===== src/rtl/mips_regfile_np.sv =====
// General-purpose register file for the 5-stage MIPS core: one clocked write port,
// NUM_RD read ports, reg0 hardwired to zero, optional bypass and registered reads.
module mips_regfile_np #(
  parameter int unsigned DATA_W    = 32,
  parameter int unsigned ADDR_W    = 5,
  parameter int unsigned NUM_RD    = 2,
  parameter int unsigned BYPASS    = 1,
  parameter int unsigned READ_REG  = 0,
  parameter int unsigned PRESET_EN = 1
) (
  input  logic                       clk,
  input  logic                       rst,
  input  logic                       we,
  input  logic [ADDR_W-1:0]          waddr,
  input  logic [DATA_W-1:0]          wdata,
  input  logic [NUM_RD*ADDR_W-1:0]   raddr,
  output logic [NUM_RD*DATA_W-1:0]   rdata,
  output logic                       wr_ack
);

  localparam int unsigned DEPTH = 1 << ADDR_W;

  logic [DATA_W-1:0] regs_q [DEPTH];
  logic [DATA_W-1:0] regs_d [DEPTH];
  logic              commit;
  logic              wr_ack_q;
  logic              wr_ack_d;

  function automatic logic [DATA_W-1:0] reset_val(input int unsigned idx);
    if (PRESET_EN != 0 && (idx == 1 || idx == 2)) begin
      return DATA_W'(idx);
    end
    return '0;
  endfunction

  always_comb begin
    commit   = we && (waddr != '0);
    wr_ack_d = commit;
    for (int unsigned i = 0; i < DEPTH; i++) begin
      regs_d[i] = regs_q[i];
    end
    if (commit) begin
      regs_d[waddr] = wdata;
    end
    regs_d[0] = '0;
  end

  // Async reset forces the array regardless of any write requested during reset.
  always_ff @(posedge clk or posedge rst) begin
    if (rst) begin
      for (int unsigned i = 0; i < DEPTH; i++) begin
        regs_q[i] <= reset_val(i);
      end
      wr_ack_q <= 1'b0;
    end else begin
      for (int unsigned i = 0; i < DEPTH; i++) begin
        regs_q[i] <= regs_d[i];
      end
      wr_ack_q <= wr_ack_d;
    end
  end

  assign wr_ack = wr_ack_q;

  for (genvar g = 0; g < NUM_RD; g++) begin : g_rd
    logic [ADDR_W-1:0] ra;
    logic [DATA_W-1:0] rdata_d;

    // Bypass is suppressed while rst is high so a dropped write never appears on a read.
    always_comb begin
      ra = raddr[g*ADDR_W +: ADDR_W];
      if (ra == '0) begin
        rdata_d = '0;
      end else if (BYPASS != 0 && commit && !rst && ra == waddr) begin
        rdata_d = wdata;
      end else begin
        rdata_d = regs_q[ra];
      end
    end

    if (READ_REG != 0) begin : g_reg
      logic [DATA_W-1:0] rdata_q;
      always_ff @(posedge clk or posedge rst) begin
        if (rst) begin
          rdata_q <= '0;
        end else begin
          rdata_q <= rdata_d;
        end
      end
      assign rdata[g*DATA_W +: DATA_W] = rdata_q;
    end else begin : g_comb
      assign rdata[g*DATA_W +: DATA_W] = rdata_d;
    end
  end

endmodule


===== config.mk =====
export PLATFORM = asap7
export DESIGN_NAME = mips_regfile_np
export DESIGN_NICKNAME = d
export VERILOG_FILES = /design/src/rtl/mips_regfile_np.sv
export SDC_FILE = /design/constraint.sdc
export NUM_CORES = 2
export LEC_CHECK = 0
export ABC_AREA = 0
export BUFFER_PORTS_ARGS = -buffer_cell BUFx2_ASAP7_75t_R
export CORE_MARGIN = 1
export CORE_UTILIZATION = 33
export CORNER = BC
export CTS_CLUSTER_DIAMETER = 10
export DETAILED_ROUTE_END_ITERATION = 6
export REMOVE_ABC_BUFFERS = 1
export SETUP_SLACK_MARGIN = 5.0
export SLEW_MARGIN = 15
export SYNTH_ARGS = -nofsm -noshare
export SYNTH_HDL_FRONTEND = slang
export SYNTH_SLANG_ARGS = --single-unit

===== constraint.sdc =====
# times in ps, capacitances in fF
create_clock -name clk -period 5540 [get_ports clk]
set_clock_uncertainty 10 [all_clocks]
set_input_delay 1108 -clock clk [delete_from_list [all_inputs] [get_ports clk]]
set_output_delay 1108 -clock clk [all_outputs]
set_load 2 [all_outputs]

==> flow_summary.toml <==
[cts]
path_clk_slew_ps = 15
clockRootBuffer = "BUFx16f"
cts.path.max_buffers = 3
cts_tree = "done"
cts_num_sinks = 993
post-cts-setup-buffers = 0
ctsHoldBuffers = 0
post_cts_resized = 0
cts_made_buffers = 53
cts_max_level = 2
insertion_delay_ps = 77

[logic_synthesis]
yosysUniqueCellTypes = 34
synth.avg_cell_area_um2 = 0.135
synthDominantCellAreaShare_pct = 40.6
synth_top_area_cell = "DFFASRHQNx1"
synth_seq_cells = 993
yosysSeqAreaShare_pct = 40.6
post_synth_instance_area_um2 = 928
synth_cells = 6879
yosysWarnings = 1
async_flop_share_pct = 100
ys_top_cells_by_area = "DFFASRHQNx1 41%, NAND2x1 13%, OA21x2 11%"
synthFlopType = "DFFASRHQNx1"

[worst_setup_path]
critical-path-top-delay-family = "buffers and inverters"
cp.arrival_ps = 1689
crit_type = "input pin to output port"
rr_endpoint = "regs_q[534]"
rrSetupSlack_ps = 5427
worstPathCellList = "BUFx8 > BUFx6f > BUFx3 > BUFx6f > OA211x2 > OR3x1 > AO33x2 > AND2x2 > AO32x1 > BUFx2"
cp_num_buf_inv = 5
r2r-start = "regs_q[534]"
reg2reg_depth = 2
crit_fanout = 106
crit_required_ps = 4422
cp_common_cell = "BUFx6f"
slowest_delay_ps = 91
slowest_stage = "OA211x2"
start_kind = "input pin"
crit_path_start = "raddr[0]"
cp-end-kind = "output port"

[grt]
grt_overflow = 0
grt_max_degree = 133
use_m2_pct = 29.2
globalRoutem4Util_pct = 4.72
grt.total_usage_pct = 11.9
grt_pass1_vias = 61700
busiest_layer = "M2"
grt_pass1_wl_um = 43000
groute.layer.m3.usage_pct = 22.8

[placement]
postPlaceCellArea_um2 = 951
portBuffers = 114
placed_cells = 7955
gp_congestion = 0.583
dp_hpwl_um = 17000

[worst_hold_path]
min_path_cells = 2
hp-class = "flip-flop to flip-flop"
hold_end = "regs_q[846]"
min_from = "regs_q[846]"

[die]
rows = 196
dieArea_um2 = 3030
ioPinCount = 115
die_h_um = 55.0
die_w_um = 55.0
core-area_um2 = 2800
initial_utilization_pct = 33.1

[timing]
holdWs_ps = 38.3
fin_crit_ps = 2807
rsz0062_at_grt = "no"
hold_viol_final = 0
period_share_pct = 50.7
tns_ps = 0
worst_pin_slew_ps = 319
setup-violations-final = 0
drv_slew = 0
fmax_mhz = 356
slew_headroom_pct = 0.237

[route]
first_iter_violations = 2327
routed_wl_um = 31300
drcViolationCount = 0
vias = 75500
avgViaCountPerCell = 9.37
wire_per_inst_um = 3.89
antenna_left = 0
firstDrtPassIters = 4

[run]
maxCapViolCount = 0

[pwr]
p_leak_nw = 533
p_total_w = 0.000909
ir_worst_vdd_uv = 474
power_density_nw_per_um2 = 923

[layout]
nets = 7479
seqCellArea_um2 = 376
antenna_cells = 0
stdcell_count = 8063
layout-drive-gt1-share_pct = 34.1
final_area_um2 = 985
syn_to_final_growth_pct = 6.12
nFillCells = 13100
multi_input_comb_area_um2 = 477

[status]
status = "finished clean"
routing by layer:
| layer | wire length, um | share of wire, % |
|---|---|---|
| M6 | 17 | 0.054 |
| M2 | 11200 | 36 |
| M4 | 5260 | 17 |
| M7 | 7 | 0.022 |
| M5 | 628 | 2.0 |
| M3 | 14300 | 46 |
kinds of logic (layout without fill, tap and decap cells):
family / after synthesis / count (layout) / share of synthesized area (%)
AOI/OAI and AO/OA: 2604 / 2604 / 30.6
and+or+nand+nor: 2142 / 2142 / 20.5
other: 1 / 993 / 0.00471
xor gates and xnor gates: 10 / 10 / 0.173
buffers and inverters: 1129 / 731 / 8.14
DFF: 993 / 993 / 40.6
flip-flops by register name, indices dropped and copies added (netlist names):
signal	flops
wr_ack	1
regs_q	992
cell type report:
cell class	count	share of cell area [%]
inverters	392	1.76
clock inverters	15	0.207
repair buffers	240	2.33
well taps	590	1.75
tie cells	993	4.41
clock buffers	84	2.85
multi-input cells	4756	48.5
flip-flops and latches	993	38.2
synthesized netlist by cell type (12+ instances only):
master,n
AND3x1,12
AO33x2,62
AO21x1,562
BUFx6f,29
BUFx4f,30
AOI211x1,104
AOI22x1,62
AND2x2,305
BUFx3,62
OR2x2,114
AO32x1,62
NAND2x1,1377
OA211x2,663
OA21x2,1019
OR3x1,132
OR4x1,131
AO221x1,66
DFFASRHQNx1,993
BUFx2,615
NOR2x1,64
INVx1,388
stage by stage:
step                      utilization (%)  setup WS (ps)
final                                35.1           2733
after global routing                 35.1           2774
after CTS                            35.0           2826
after detailed placement             33.9           2827
after global placement               33.9           2825
after floorplan                         -            723
cell usage in the layout (no fill, tap or decap), types with 8 or more instances in the layout:
cell and instances:
BUFx24 50, INVx1 387, AO21x1 562, AO32x1 62, NAND2x2 16, BUFx6f 22, AOI211x1 104, OR4x1 128
BUFx12 8, BUFx16f 14, NAND2x1 1361, BUFx2 117, AO33x2 62, OA211x2 663, DFFASRHQNx1 993, AND2x2 305
OR2x2 114, NOR2x1 64, BUFx3 99, INVx3 8, AO221x1 66, XNOR2x2 10, OR3x1 132, OA21x2 1019
AOI22x1 62, BUFx8 14, TIEHIx1 993
worst max path at each step:
stage,cells past startpoint,slack [ps],to
3_5_place_dp,10,2827,rdata[25]
3_3_place_gp,10,2825,rdata[2]
5_1_grt,10,2774,rdata[2]
2_1_floorplan,5,723,rdata[0]
6_report,10,2733,rdata[17]
4_1_cts,10,2826,rdata[25]
tightest hold or removal path, stage by stage, from the launching register on:
cell,delay (ps)
DFFASRHQNx1,43
NAND2x1,7
OA21x2,12
power breakdown:
part / total (W) / leakage [nW] / internal [W] / switching, W
logic: 0.000278 / 379 / 0.000153 / 0.000125
registers: 0.000374 / 124 / 0.000324 / 0.0000496
clock network: 0.000257 / 29.6 / 0.000152 / 0.000104
Power figures use the tool's default switching activity.
